===== config.mk =====
export PLATFORM = ihp-sg13g2
export DESIGN_NAME = imu_bias_cal
export DESIGN_NICKNAME = d
export VERILOG_FILES = /design/src/rtl/imu_bias_cal.sv
export SDC_FILE = /design/constraint.sdc
export NUM_CORES = 1
export LEC_CHECK = 0
export ABC_AREA = 1
export BUFFER_PORTS_ARGS = -buffer_cell sg13g2_buf_2
export CORE_MARGIN = 18
export CORE_UTILIZATION = 60
export CTS_BUF_LIST = sg13g2_buf_2
export CTS_CLUSTER_SIZE = 4
export DETAILED_ROUTE_END_ITERATION = 8
export GPL_TIMING_DRIVEN = 0
export PLACE_DENSITY_LB_ADDON = 0.08
export SETUP_SLACK_MARGIN = 0.5
export SYNTH_ARGS = -nofsm -noshare
export SYNTH_HDL_FRONTEND = slang
export SYNTH_SLANG_ARGS = --single-unit

===== constraint.sdc =====
create_clock -name clk -period 6.25 [get_ports clk]
set_input_delay 0.9375 -clock clk [delete_from_list [all_inputs] [get_ports clk]]
set_output_delay 0.9375 -clock clk [all_outputs]
set_load 0.05 [all_outputs]

===== src/rtl/imu_bias_cal.sv =====
// imu_bias_cal: gyro bias calibration and correction between the SPI IMU
// driver and the attitude-fusion FSM.
//
// After reset or a recal pulse the block discards SETTLE samples, then
// averages 2^CAL_LOG2 stationary gyro samples per axis to estimate the bias.
// Any gyro axis with |v| > MOTION_THR during averaging restarts the average.
// Once calibrated, every sample set is forwarded one cycle after in_valid.
// Each gyro axis is corrected by sat(in - bias).
//
// Ports:
//   clk, rst             clock, synchronous active-high reset
//   recal                pulse; restart calibration (wins over in_valid)
//   in_valid             pulse; the six *_in samples are valid
//   accel_*_in, gyro_*_in  raw signed W-bit samples
//   out_valid            pulse; corrected set valid (latency 1)
//   accel_*, gyro_*      registered outputs, held between pulses
//   cal_done             bias valid and correction active
//   motion_cnt           motion restarts since last calibration start (sat 255)
//
// Optional feature, macro IMU_ACCEL_BIAS_EN: accel x/y are averaged as well
// and corrected the same way as the gyro. accel_z carries gravity and is
// always passed through unchanged. When the macro is undefined, no accel
// accumulators exist and the accel outputs are registered copies.
//
// Limitation: an in_valid arriving in the single bias-compute cycle is
// dropped. This cannot happen at the driver's 100 Hz sample rate.

module imu_bias_cal #(
  parameter int unsigned W          = 16,
  parameter int unsigned CAL_LOG2   = 6,
  parameter int unsigned SETTLE     = 8,
  parameter int unsigned MOTION_THR = 500
) (
  input  logic         clk,
  input  logic         rst,
  input  logic         recal,
  input  logic         in_valid,
  input  logic [W-1:0] accel_x_in,
  input  logic [W-1:0] accel_y_in,
  input  logic [W-1:0] accel_z_in,
  input  logic [W-1:0] gyro_x_in,
  input  logic [W-1:0] gyro_y_in,
  input  logic [W-1:0] gyro_z_in,
  output logic         out_valid,
  output logic [W-1:0] accel_x,
  output logic [W-1:0] accel_y,
  output logic [W-1:0] accel_z,
  output logic [W-1:0] gyro_x,
  output logic [W-1:0] gyro_y,
  output logic [W-1:0] gyro_z,
  output logic         cal_done,
  output logic [7:0]   motion_cnt
);

  localparam int unsigned AW = W + CAL_LOG2;
  localparam int unsigned SW = (SETTLE > 1) ? $clog2(SETTLE) : 1;
  localparam int unsigned CW = (CAL_LOG2 > 0) ? CAL_LOG2 : 1;
`ifdef IMU_ACCEL_BIAS_EN
  localparam int unsigned NACC = 5;  // gyro x/y/z, accel x/y
`else
  localparam int unsigned NACC = 3;  // gyro x/y/z
`endif

  typedef enum logic [1:0] {
    S_SETTLE = 2'd0,
    S_ACCUM  = 2'd1,
    S_BIAS   = 2'd2,
    S_APPLY  = 2'd3
  } state_e;

  // With no settle window, calibration starts accumulating immediately.
  localparam state_e S_START = (SETTLE == 0) ? S_ACCUM : S_SETTLE;

  state_e                  state_q, state_d;
  logic [SW-1:0]           settle_cnt_q, settle_cnt_d;
  logic [CW-1:0]           samp_cnt_q, samp_cnt_d;
  logic [NACC-1:0][AW-1:0] acc_q, acc_d;
  logic [NACC-1:0][W-1:0]  bias_q, bias_d;
  logic [7:0]              motion_cnt_q, motion_cnt_d;
  logic                    cal_done_q, cal_done_d;
  logic                    out_valid_q, out_valid_d;
  logic [2:0][W-1:0]       gyro_q, gyro_d;
  logic [2:0][W-1:0]       accel_q, accel_d;

  logic [2:0][W-1:0]       gyro_in_c;
  logic [2:0][W-1:0]       accel_in_c;
  logic [NACC-1:0][W-1:0]  samp_c;
  logic                    motion_c;

  // |v| > MOTION_THR, with |v| taken in W+1 bits so the most negative value works.
  function automatic logic over_thr(input logic [W-1:0] v);
    logic [W:0] ext;
    logic [W:0] mag;
    ext = {v[W-1], v};
    mag = v[W-1] ? (~ext + (W+1)'(1)) : ext;
    return mag > (W+1)'(MOTION_THR);
  endfunction

  // a - b in W+1 bits, clamped to the signed W-bit range.
  function automatic logic [W-1:0] sat_sub(input logic [W-1:0] a,
                                           input logic [W-1:0] b);
    logic [W:0] diff;
    diff = {a[W-1], a} - {b[W-1], b};
    if (diff[W] != diff[W-1]) begin
      return diff[W] ? {1'b1, {(W-1){1'b0}}} : {1'b0, {(W-1){1'b1}}};
    end
    return diff[W-1:0];
  endfunction

  assign gyro_in_c  = {gyro_z_in, gyro_y_in, gyro_x_in};
  assign accel_in_c = {accel_z_in, accel_y_in, accel_x_in};

  // Samples feeding the accumulators; motion is judged on the gyro only.
  always_comb begin
    samp_c   = '0;
    motion_c = 1'b0;
    for (int i = 0; i < 3; i++) begin
      samp_c[i] = gyro_in_c[i];
      motion_c  = motion_c | over_thr(gyro_in_c[i]);
    end
`ifdef IMU_ACCEL_BIAS_EN
    samp_c[3] = accel_in_c[0];
    samp_c[4] = accel_in_c[1];
`endif
  end

  // Next-state and next-output logic.
  always_comb begin
    state_d      = state_q;
    settle_cnt_d = settle_cnt_q;
    samp_cnt_d   = samp_cnt_q;
    acc_d        = acc_q;
    bias_d       = bias_q;
    motion_cnt_d = motion_cnt_q;
    cal_done_d   = cal_done_q;
    out_valid_d  = 1'b0;
    gyro_d       = gyro_q;
    accel_d      = accel_q;

    if (recal) begin
      // Biases are kept but unused until the new calibration completes.
      state_d      = S_START;
      settle_cnt_d = '0;
      samp_cnt_d   = '0;
      acc_d        = '0;
      motion_cnt_d = '0;
      cal_done_d   = 1'b0;
    end else begin
      case (state_q)
        S_SETTLE: begin
          if (in_valid) begin
            if (settle_cnt_q == SW'(SETTLE - 1)) begin
              settle_cnt_d = '0;
              state_d      = S_ACCUM;
            end else begin
              settle_cnt_d = settle_cnt_q + SW'(1);
            end
          end
        end

        S_ACCUM: begin
          if (in_valid) begin
            if (motion_c) begin
              acc_d      = '0;
              samp_cnt_d = '0;
              if (motion_cnt_q != 8'hFF) begin
                motion_cnt_d = motion_cnt_q + 8'd1;
              end
            end else begin
              for (int i = 0; i < NACC; i++) begin
                acc_d[i] = acc_q[i] + AW'($signed(samp_c[i]));
              end
              samp_cnt_d = samp_cnt_q + CW'(1);
              if (samp_cnt_q == CW'(2**CAL_LOG2 - 1)) begin
                samp_cnt_d = '0;
                state_d    = S_BIAS;
              end
            end
          end
        end

        S_BIAS: begin
          // Taking the upper W bits is an arithmetic shift right by CAL_LOG2 (floor).
          for (int i = 0; i < NACC; i++) begin
            bias_d[i] = acc_q[i][CAL_LOG2 +: W];
          end
          acc_d      = '0;
          cal_done_d = 1'b1;
          state_d    = S_APPLY;
        end

        S_APPLY: begin
          if (in_valid) begin
            out_valid_d = 1'b1;
            for (int i = 0; i < 3; i++) begin
              gyro_d[i] = sat_sub(gyro_in_c[i], bias_q[i]);
            end
            accel_d = accel_in_c;
`ifdef IMU_ACCEL_BIAS_EN
            accel_d[0] = sat_sub(accel_in_c[0], bias_q[3]);
            accel_d[1] = sat_sub(accel_in_c[1], bias_q[4]);
`endif
          end
        end

        default: state_d = S_START;
      endcase
    end
  end

  // State and output registers.
  always_ff @(posedge clk) begin
    if (rst) begin
      state_q      <= S_START;
      settle_cnt_q <= '0;
      samp_cnt_q   <= '0;
      acc_q        <= '0;
      bias_q       <= '0;
      motion_cnt_q <= '0;
      cal_done_q   <= 1'b0;
      out_valid_q  <= 1'b0;
      gyro_q       <= '0;
      accel_q      <= '0;
    end else begin
      state_q      <= state_d;
      settle_cnt_q <= settle_cnt_d;
      samp_cnt_q   <= samp_cnt_d;
      acc_q        <= acc_d;
      bias_q       <= bias_d;
      motion_cnt_q <= motion_cnt_d;
      cal_done_q   <= cal_done_d;
      out_valid_q  <= out_valid_d;
      gyro_q       <= gyro_d;
      accel_q      <= accel_d;
    end
  end

  assign out_valid  = out_valid_q;
  assign gyro_x     = gyro_q[0];
  assign gyro_y     = gyro_q[1];
  assign gyro_z     = gyro_q[2];
  assign accel_x    = accel_q[0];
  assign accel_y    = accel_q[1];
  assign accel_z    = accel_q[2];
  assign cal_done   = cal_done_q;
  assign motion_cnt = motion_cnt_q;

endmodule

==> results of run 1 <==
## how the worst max path moves through the flow
stage                      start    endpoint  slack, ns  cells after the start
floorplan           gyro_z_in[1]  gyro_z[10]       3.40                     27
global placement    gyro_y_in[6]   acc_q[51]       2.79                     17
detailed placement  gyro_y_in[6]   acc_q[19]       2.59                     20
CTS                 gyro_y_in[6]    acc_q[3]       3.07                     18
global route        gyro_y_in[6]   acc_q[60]       2.91                     20
finish              gyro_y_in[6]    acc_q[3]       2.98                     18
## cell type report
class / instances / area [um2] / share of cell area (%)
Multi-Input combinational cell: 1436 / 12700 / 40.4
Sequential cell: 231 / 11300 / 35.9
Timing Repair Buffer: 245 / 2080 / 6.62
Tie cell: 231 / 1680 / 5.32
Buffer: 143 / 1480 / 4.70
Inverter: 261 / 1430 / 4.54
Clock buffer: 81 / 735 / 2.33
Clock inverter: 8 / 45.4 / 0.144
## report_power, final
group / internal (uW) / total [uW] / switching [uW]
registers: 1990 / 1990 / 0.218
clock network: 257 / 637 / 379
logic: 62.9 / 188 / 125
total: 2310 / 2810 / 505
## placed cells by master (no fill, tap or decap), drive strengths merged
master  count
or2         5
and2        8
nand4      11
and3        3
o21ai     189
xor2       36
tiehi     231
a21o       28
nand2b     50
nor3       27
inv       269
nor2      208
nand2     400
xnor2      46
buf       469
nand3     124
nor2b      21
nor4        6
a221oi      1
dfrbpq    231
nand3b      3
a21oi     270
## routing by layer
layer / vias to the layer above / GRT usage [%] / share of wire, %
Metal1: 7663 / - / -
Metal2: 6673 / 32.2 / 49
Metal3: 508 / 22.0 / 46
Metal4: 12 / 0.262 / 5.2
Metal5: - / 0 / 0.11
## critical path, delay by kind of cell
family / cells / cell delay (ns)
and+or+nand+nor: 12 / 1.80
buffers and inverters: 5 / 0.73
AOI/OAI and AO/OA: 1 / 0.10
## through the flow
step	setup WS [ns]	hold slack (ns)
3_5_place_dp	2.59	0.277
2_1_floorplan	3.40	0.270
6_report	2.98	0.290
5_1_grt	2.91	0.307
3_3_place_gp	2.79	0.275
4_1_cts	3.07	0.293
## state kept, by name (all words and copies together) (netlist names)
register,count
state_q,2
accel_z,16
settle_cnt_q,3
accel_x,16
samp_cnt_q,6
bias_q,48
cal_done,1
out_valid,1
gyro_y,16
gyro_x,16
acc_q,66
motion_cnt,8
gyro_z,16
accel_y,16
## cells by family after synthesis
kind of cell,Yosys count,synth area share [%]
flops,231,42.0
xor+xnor,82,4.41
simple gates,866,25.9
compound gates,488,17.0
buf+inv,404,10.8
other cells,1,0.0269
==> impl_results.md, run 1 <==
- Status: finished, violations left
- Failing checks: max-fanout violations
- Static leakage: approximately 0.92 uW
- Worst skew pair latency: between 0.4 and 0.5 ns
- Gpl congestion: 0.508
- Worst Hold Path EP: accel_x[11]
- Worst path slowest cell: nor2_1
- Post-Route WL: around 63,000 um
- Flop2flop setup slack: 3.78 ns
- Residual DRC: 0
- Minimum clock period: 3.27 ns
- DPL Wire Length: between 50,000 and 60,000 um
- I/O pins: 206
- R2R cell count: 26
- Synth Warn #: 1
- Synth cell count leaders: nand2_1 (369), a21oi_1 (263), inv_1 (255)
- Clk buf depth: 3
- Metal4 wire len: between 3000 and 4000 um
- Via density: between 5 and 6
- Reg-to-reg critical path endpoint: gyro_x[6]
- DIE HEIGHT: around 250 um
- Yosys reg bits: 231
- DP Area: just over 0.03 mm2
- # H-tree levels: 4
- Metal2 wire length: 30,700 um
- Worst hold start: accel_x[11]
- Worst vdd ir: between 0.002 and 0.0025 V
- Antenna violations before repair: 0
- Hold_buf cts: 0
- CTS buffer count: 77
- DR vias: ~15,000
- Critical path launch point type: primary input
- Number of routed nets with antenna violations: 0
- Setup TNS: 0 ns
- Crit path DAT: approximately 3.6 ns
- Register area share after synthesis: about two fifths
- Most common cell in the netlist: nand2_1
- Part of the cycle the worst path needs: between 50% and 60%
- Layout net count: approximately 2,700
- Routed WL per cell: between 20 and 25 um
- Mapped Area: 0.0270 mm2
- # diodes: 0
- Non-Filler Instances: roughly 2,600
- Cell Rows: 55
- Gr ovfl total: 0
- Largest net degree at the start of global routing: 17
- Gate Count Post-Synth: 2,072
- Setup Skew: about 0.040 ns
- Cts repair resizes: 0
- Synth top area share: about two fifths
- Starting Density: between 60 and 70%
- Max incr delay on CP: about 0.26 ns
- Worst-Margin Slew: about 0.35 ns
- Req. time, crit path: approximately 6.6 ns
- Fin. Hold Viols: 0
- Setup violations, final: 0
- Port Buffers: roughly 170
- Slew margin rel.: between 80% and 90%
- Element type at the critical path end: register
- First-pass GRT wire length: between 90,000 and 100,000 um
- Final instance area: about 0.032 mm2
- RSZ-0062 raised after global routing: no
- Crit Path Max Fanout: 8
- Clk slew on worst S/H paths: ~0.060 ns
- F_max: 306 MHz
- Metal3 wire length: about 29,000 um
- CP most frequent cell: nand3_1
- Share of layout cells above drive strength 1: a little over an eighth
- Reg2Reg Launch Point: bias_q[0]
- Total Power: ~2800 uW
- DRC marker count from the first detailed-route iteration: around 1,000
- # Taps: 0
- # Max-Cap Violations: 0
- Root Buffer: buf_2
- Die width: about 250 um
- Setup Buffers After CTS: 0
- CP Cell Sequence: buf_2 > inv_1 > nand3_1 > nor3_1 > nand3_1 > nand3_1 > nor2b_1 > nand3_1 > nor3_1 > nand2_1 > nor3_1 > nand4_1 > buf_2 > nor2_1 > buf_2 > buf_1 > nand3_1 > a21oi_1
- FILL cells: ~2,200
- CTS tree: built
- Synth Flop Type: dfrbpq_1
- Layout area overhead: 16.8%
- Ranking of synthesized cells by area: dfrbpq_1 (42%), nand2_1 (9.9%), a21oi_1 (8.8%)
- Clk sinks: about 230
- Hold Path Stages: 2
- Netlist cell types: 32
- Crit path kind: in2reg
- PwrDens: around 90 mW/mm2
- Post-layout util: a little under three quarters
- Dpl cells: about 2,500
- Floorplan core area: ~0.044 mm2
- Library cell with the largest summed area after synthesis: dfrbpq_1
- Vias in the first global route: ~14,000
- Max-fanout violation count: 1
- GR Util All Layers: between 10% and 20%
- Hold crit path type: reg2reg
- DIE AREA: between 0.06 and 0.07 mm2
- Mean Syn Cell Area: around 13 um2
- Slew Viols, Final: 0
- Drt pass-1 iters: 5
(Power assumes the default switching activity.)
==> inputs of run 2 (changes only) <==
ABC_AREA = 0   (was 1)
clock period = 3.16 ns   (was 6.25 ns; I/O delays follow)
==> run 2 against run 1 <==
Net effect: the run still ends with max-fanout violations unresolved; sequential share of layout area shrank 1.8 points; first-iteration DRC count shrank 3.6%; core utilization shrank 0.74 points; flip-flop and latch count is the same; synthesized cell count shrank 0.63%; via count grew 4.1%; sequential power grew 97%; routed wire length grew 7.6%; clock power grew 100%; global-route usage grew 0.22 points; count of clock-buffer cells in the layout is the same; critical path type unchanged; critical endpoint is now acc_q[62]; largest power group unchanged; highest routed layer unchanged.
==> impl_results.md, run 2 <==
- Status: finished, violations left
- Failing checks: max-fanout violations
- F_max: approximately 390 MHz
- Reg-to-reg critical path endpoint: gyro_z[14]
- Comb power frac: 6.6% (about the same)
- Metal4 usage: 0.721% (+0.46 points)
- Gr ovfl total: 0 (unchanged)
- CP delay by family, top: simple AND/OR/NAND/NOR gates
- Share of power burned in registers: 70.3% (-0.4 points)
- Synth Flop Type: dfrbpq_1
- Worst skew pair latency: 0.47 ns (about the same)
- # Max-Cap Violations: 0 (unchanged)
- Floorplan core area: 0.0468 mm2 (+6.5%)
- Element type at the critical path end: register
- Setup Skew: 0.0308 ns (-0.00934 ns)
- Flop2flop setup slack: 0.82 ns (-2.96 ns)
- Starting Density: 60.7% (-0.60 points)
- DIE HEIGHT: 254 um (+2.3%)
- # diodes: 0 (unchanged)
- DIE AREA: 0.0644 mm2 (+4.6%)
- Switching share of power: 18.2% (+0.28 points)
- Part of the cycle the worst path needs: slightly above 80%
- Max-fanout violation count: 1 (unchanged)
- Layout area overhead: 16.7% (about the same)
- Largest net degree at the start of global routing: 17 (unchanged)
- Via density: 5.83 (+3.4%)
- Clk pwr share: 23.1% (+0.5 points)
- Crit path kind: in2reg
- Worst path slowest cell: nand4_1
- DRC marker count from the first detailed-route iteration: 939 (-3.6%)
- Static leakage: 0.986 uW (+7.8%)
- CTS buffer count: 77 (unchanged)
- Hold crit path type: in2reg
- Synth cell count leaders: nand2_1 (326), dfrbpq_1 (231), a21oi_1 (227)
- Total Power: 5590 uW (+99%)
- Share of layout cells above drive strength 1: 13.0% (about the same)
- Routed WL per cell: 25.6 um (+7.0%)
- Die width: 254 um (+2.3%)
- GR peak layer: Metal2
- Residual DRC: 0 (unchanged)
- Ranking of synthesized cells by area: dfrbpq_1 (40%), nand2_1 (8.3%), a21oi_1 (7.2%)
- Drt pass-1 iters: 4 (-1)
- Worst vdd ir: 0.00745 V (+220%)
- Fin. Hold Viols: 0 (unchanged)
- Clk slew on worst S/H paths: 0.05 ns (about the same)
- Gate Count Post-Synth: 2,059 (-0.63%)
- First-pass GRT wire length: 103,000 um (+6.7%)
- DPL Wire Length: 55,300 um (+6.6%)
- Crit path DAT: 2.87 ns (-0.72 ns)
- Post-Route WL: 67,900 um (+7.6%)
- Worst hold start: accel_z_in[13]
- Minimum clock period: roughly 2.6 ns
- Number of routed nets with antenna violations: 0 (unchanged)
- Metal2 Resource Use GR: 33.4% (+1.2 points)
- Worst-Margin Slew: 0.364 ns (+0.0129 ns)
- Biggest register: acc_q
- Int Power: 4570 uW (+98%)
- CTS tree: built
- Post-synthesis xor/xnor area fraction: 7.20% (+2.8 points)
- Worst Hold Path EP: accel_z[13]
- PwrDens: 168 mW/mm2 (+89%)
- Clk sinks: 231 (unchanged)
- I/O pins: 206 (unchanged)
- GR Util All Layers: 13.6% (+0.22 points)
- DR vias: 15,460 (+4.1%)
- Buf/Inv on CP: 9 (+4)
- Slew margin rel.: 85.5% (-0.51 points)
- Max reg flops: 66 (unchanged)
- Synth Warn #: 1 (unchanged)
- Vias in the first global route: 14,864 (+2.8%)
- Setup violations, final: 0 (unchanged)
- Area of the multi-input gates: 0.0145 mm2 (+14%)
- Gpl congestion: 0.546 (+7.5%)
- Mean Syn Cell Area: 13.8 um2 (+6.1%)
- Largest regs: acc_q: 66 flops, bias_q: 48 flops
- R2R cell count: 14 (-46%)
- Most frequent cells in the layout: nand2_1 (326), buf_2 (290), buf_1 (280), dfrbpq_1 (231), tiehi (231)
- # H-tree levels: 4 (unchanged)
- Max incr delay on CP: 0.29 ns (+0.03 ns)
- Port Buffers: 165 (-2.4%)
- Yosys reg bits: 231 (unchanged)
- FF+latch area: 0.0113 mm2 (unchanged)
- Critical path launch point type: primary input
- Hold Path Stages: 3 (+1)
- Pre-CTS setup slack: -0.131 ns (-2.72 ns)
- Antenna violations before repair: 0 (unchanged)
- CP Cell Sequence: buf_2 > buf_8 > buf_2 > nor4_2 > nand3_1 > a21o_1 > o21ai_1 > nand4_1 > nor4_2 > buf_2 > nand2_2 > buf_4 > or2_1 > buf_4 > buf_16 > buf_16 > buf_2 > or3_1 > o21ai_1
- Netlist cell types: 38 (+19%)
- Compound-gate portion of the synthesized area: 17.4% (+0.42 points)
- Clk buf depth: 3 (unchanged)
- CP most frequent cell: buf_2
- Cell Rows: 57 (+3.6%)
- Reg2Reg Launch Point: bias_q[32]
- Most common cell in the netlist: nand2_1
- Commonest non-fill, non-tap cell in the layout: nand2_1
- Crit Path Max Fanout: 8 (unchanged)
- Multiplexer area fraction after synthesis: 0.574% (+0.57 points)
- Library cell with the largest summed area after synthesis: dfrbpq_1
- FILL cells: 2,400 (+7.1%)
- Req. time, crit path: 3.48 ns (-3.09 ns)
- Register area share after synthesis: 39.8% (-2.2 points)
- Layout net count: 2,741 (+0.55%)
- Final WS setup: 0.607 ns (-2.38 ns)
- Simple-gate share of the synthesized area: 25.7% (-0.14 points)
- Synth top area share: 39.8% (-2.2 points)
- Routing usage on Metal3: 21.5% (-0.48 points)
- RSZ-0062 raised after global routing: no
- Mapped Area: 0.0284 mm2 (+5.4%)
- Largest family of logic cells by synthesized area: simple AND/OR/NAND/NOR gates
- # Taps: 0 (unchanged)
- P_sw: 1020 uW (+100%)
- Root Buffer: buf_2
- Slew Viols, Final: 0 (unchanged)
[run 2: per-layer routing]
metal / vias to the layer above / wire (um) / share of wire (%)
Metal1: 7892 / - / -
Metal5: - / 31 / 0.046
Metal3: 572 / 30000 / 44
Metal2: 6982 / 33800 / 50
Metal4: 14 / 4160 / 6.1
[run 2: power by group through the flow]
stage	Clock, uW	Combinational, uW	Sequential [uW]
6_report	1290	369	3930
5_1_grt	1430	405	3930
4_1_cts	1270	358	3930
3_5_place_dp	0	357	4000
3_3_place_gp	0	326	4000
2_1_floorplan	0	239	4000
[run 2: what timing repair did]
| action | in CTS | in global routing |
|---|---|---|
| gates resized for setup | 0 | 9 |
| endpoints found under the setup margin | 42 | 32 |
| setup buffers | 3 | 1 |
| pin swaps | 3 | 5 |
| hold buffers | 0 | 0 |
[run 2: cell type report]
type | count | share of cell area [%]
Multi-Input combinational cell | 1502 | 43.6
Sequential cell | 231 | 34.1
Timing Repair Buffer | 273 | 6.92
Buffer | 244 | 6.65
Tie cell | 231 | 5.05
Clock buffer | 81 | 2.21
Inverter | 81 | 1.33
Clock inverter | 9 | 0.148
[run 2: worst max path at each step]
stage / start / end / slack [ns] / cells after the start
floorplan: gyro_y_in[8] / acc_q[61] / 0.76 / 16
global placement: gyro_x_in[3] / acc_q[61] / 0.24 / 16
detailed placement: gyro_x_in[7] / acc_q[61] / -0.13 / 18
CTS: gyro_x_in[7] / acc_q[62] / 0.53 / 19
global route: gyro_x_in[7] / acc_q[61] / 0.51 / 19
finish: gyro_x_in[7] / acc_q[62] / 0.61 / 19
[run 2: cell families after synthesis]
kind of cell              Yosys count
and+or+nand+nor                   853
AOI/OAI and AO/OA                 499
buffers and inverters             325
DFF                               231
xor gates and xnor gates          141
muxes                               9
other                               1
[run 2: worst min-delay path, stage by stage]
cell     delay (ns)
buf_2          0.06
nand2_1        0.03
a21oi_1        0.04
[run 2: per-stage QoR]
stage               std cells  instance area, um2  setup TNS [ns]  util [%]  hold WS [ns]
floorplan                2289               30100               0         -         0.271
global placement         2454               31600               0      67.4         0.279
detailed placement       2558               32400           -2.37      69.1         0.287
CTS                      2651               33200               0      70.8         0.138
global route             2652               33200               0      70.9        0.0845
finish                   2652               33200               0      70.9         0.170
==> inputs of run 3 (changes only) <==
ABC_AREA = 1   (was 0)
CORE_UTILIZATION = 54   (was 60)
clock period = 2.13 ns   (was 3.16 ns; I/O delays follow)
==> run 3 against run 2 <==
Net effect: the run ends with max-fanout violations, negative setup slack unresolved; register-to-register slack got worse by 1.3 ns; via count grew 18%; critical endpoint is now gyro_z[1]; core utilization up 8.1 points; largest cell class unchanged; final area is 16% higher; critical path depth rose by 14; routed wire length is 18% higher; first-iteration DRC count up 58%; clock skew rose by 0.0029 ns.
==> impl_results.md, run 3 (synthesis gave the netlist of run 1 again) <==
- Setup Skew: 0.0337 ns (+0.00295 ns)
- Worst path slowest cell: dfrbpq_2
- Worst vdd ir: 0.00589 V (-21%)
- PwrDens: 221 mW/mm2 (+31%)
- Fin Hold WS: 0.0412 ns (-0.129 ns)
- Switching share of power: 19.3% (+1.1 points)
- DRC marker count from the first detailed-route iteration: 1,483 (+58%)
- Comb power frac: 8.6% (+2.0 points)
- Total Power: 8540 uW (+53%)
- Final instance area: 0.0386 mm2 (+16%)
- Clk slew on worst S/H paths: 0.06 ns (about the same)
- Antenna violations before repair: 1 (+1)
- Critical path launch point type: register
- Slew Viols, Final: 0 (unchanged)
- GR Util All Layers: 14.0% (+0.45 points)
- DIE AREA: 0.0673 mm2 (+4.6%)
- P_sw: 1650 uW (+62%)
- Die width: 260 um (+2.3%)
- Floorplan core area: 0.0489 mm2 (+4.4%)
- GR peak layer: Metal2
- Post-Route WL: 80,300 um (+18%)
- Cell Rows: 58 (+1.8%)
- Req. time, crit path: 2.49 ns (-0.99 ns)
- Layout net count: 3,324 (+21%)
- DP Area: 0.0312 mm2 (-3.7%)
- Port Buffers: 169 (+2.4%)
- Via density: 5.64 (-3.2%)
- Part of the cycle the worst path needs: 124%
- Largest regs: acc_q: 66 flops, bias_q: 48 flops
- Vias in the first global route: 16,270 (+9.5%)
- RSZ-0062 raised after global routing: yes
- Crit Path Max Fanout: 2 (-6)
- Minimum clock period: between 2 and 3 ns
- Static leakage: 0.928 uW (-5.9%)
- Gr ovfl total: 0 (unchanged)
- Number of routed nets with antenna violations: 0 (unchanged)
- Routing usage on Metal3: 21.2% (-0.29 points)
- Final WS setup: -0.519 ns (-1.13 ns)
- F_max: about 380 MHz
- # diodes: 0 (unchanged)
- DPL Wire Length: 51,300 um (-7.3%)
- Largest net degree at the start of global routing: 17 (unchanged)
- Most frequent cells in the layout: buf_1 (573), buf_2 (390), nand2_1 (297), inv_1 (253), tiehi (231)
- Status: finished, violations left
- Max-fanout violation count: 1 (unchanged)
- Root Buffer: buf_2
- Worst-Margin Slew: 0.320 ns (-0.0447 ns)
- Max incr delay on CP: 0.20 ns (-0.09 ns)
- Metal2 Resource Use GR: 34.9% (+1.5 points)
- CTS tree: built
- Share of power burned in registers: 68.3% (-2.0 points)
- DR vias: 18,261 (+18%)
- Clk buf depth: 3 (unchanged)
- Biggest register: acc_q
- # Taps: 0 (unchanged)
- DIE HEIGHT: 260 um (+2.3%)
- Fin. Hold Viols: 0 (unchanged)
- Layout area overhead: 43.2%
- Clk pwr share: 23.0% (about the same)
- Slew margin rel.: 87.2% (+1.8 points)
- Gpl congestion: 0.571 (+4.7%)
- First-pass GRT wire length: 112,000 um (+8.6%)
- Failing checks: max-fanout violations, negative setup slack
- Int Power: 6890 uW (+51%)
- Element type at the critical path end: register
- Commonest non-fill, non-tap cell in the layout: buf_1
- Share of layout cells above drive strength 1: 23.4% (+10 points)
- Drt pass-1 iters: 5 (+1)
- CP most frequent cell: buf_1
- Crit path kind: reg2reg
- Residual DRC: 0 (unchanged)
- CTS buffer count: 78 (+1.3%)
- # H-tree levels: 4 (unchanged)
- # Max-Cap Violations: 0 (unchanged)
- Post-layout util: 78.9% (+8.1 points)
- Routed WL per cell: 24.8 um (-3.2%)
- Max reg flops: 66 (unchanged)
- Setup violations, final: 103 (+103)
- Starting Density: 55.1% (-5.6 points)
- I/O pins: 206 (unchanged)
- Setup TNS: -18.00 ns (-18.00 ns)
- Hold crit path type: in2reg
- Worst skew pair latency: 0.50 ns (+0.03 ns)
- Clk sinks: 231 (unchanged)
- Crit path DAT: 3.01 ns (+0.14 ns)
- Metal4 usage: 1.59% (+0.87 points)
-- run 3: cell types whose count changed in the layout (fill, tap and decap cells not counted), sizes merged, moves of 36 or more --
cell / delta
nor2b: -36
buf: +442
nand3: +74
a21oi: +41
inv: +182
nor2: +41
nand2: +73
xnor2: -52
-- run 3: path summary, 6_finish.rpt --
kind / to / startpoint / slack, ns / cells past startpoint
hold reg to reg: accel_x[11] / accel_x[11] / 0.29 / 2
setup reg to reg: gyro_z[1] / bias_q[33] / -0.52 / 33
hold / removal: accel_z[15] / accel_z_in[15] / 0.04 / 3
setup / recovery: gyro_z[1] / bias_q[33] / -0.52 / 33
-- run 3: metrics by stage --
step	instances	worst slack, ns
floorplan	2302	-0.0819
global placement	2471	-0.484
detailed placement	2545	-0.699
CTS	3053	-0.201
global route	3236	-0.650
finish	3236	-0.519
-- run 3: area by class of cell --
cell class | instances | area (um2)
Multi-Input combinational cell | 1436 | 13700
Sequential cell | 231 | 11300
Fill cell | 2066 | 10300
Timing Repair Buffer | 842 | 7750
Buffer | 143 | 1880
Tie cell | 231 | 1680
Inverter | 261 | 1470
Clock buffer | 81 | 735
Clock inverter | 11 | 63.5
-- run 3: critical path, delay by kind of cell (launching register included) --
family                    cells  cell delay (ns)
DFF                           1             0.20
AOI/OAI and AO/OA             1             0.10
and+or+nand+nor               2             0.11
buffers and inverters        28             1.93
xor gates and xnor gates      2             0.20
-- run 3: repair_timing --
item | in CTS | in global routing
pin swaps | 79 | 116
setup buffers | 416 | 155
setup endpoints to repair | 210 | 210
gates resized for setup | 187 | 248
hold buffers | 0 | 26
hold endpoints to repair | 0 | 26
-- run 3: power by group through the flow --
stage / Combinational (uW) / Sequential (uW) / Clock (uW)
after CTS: 626 / 5840 / 1890
after detailed placement: 551 / 5930 / 0
after global routing: 798 / 5830 / 2140
final: 735 / 5830 / 1970
after global placement: 525 / 5930 / 0
after floorplan: 380 / 5930 / 0
-- run 3: layer usage --
layer   wire length (um)  vias up
Metal1                 -     8863
Metal3             32300     1079
Metal4              8580       20
Metal2             39300     8299
Metal5                98        -
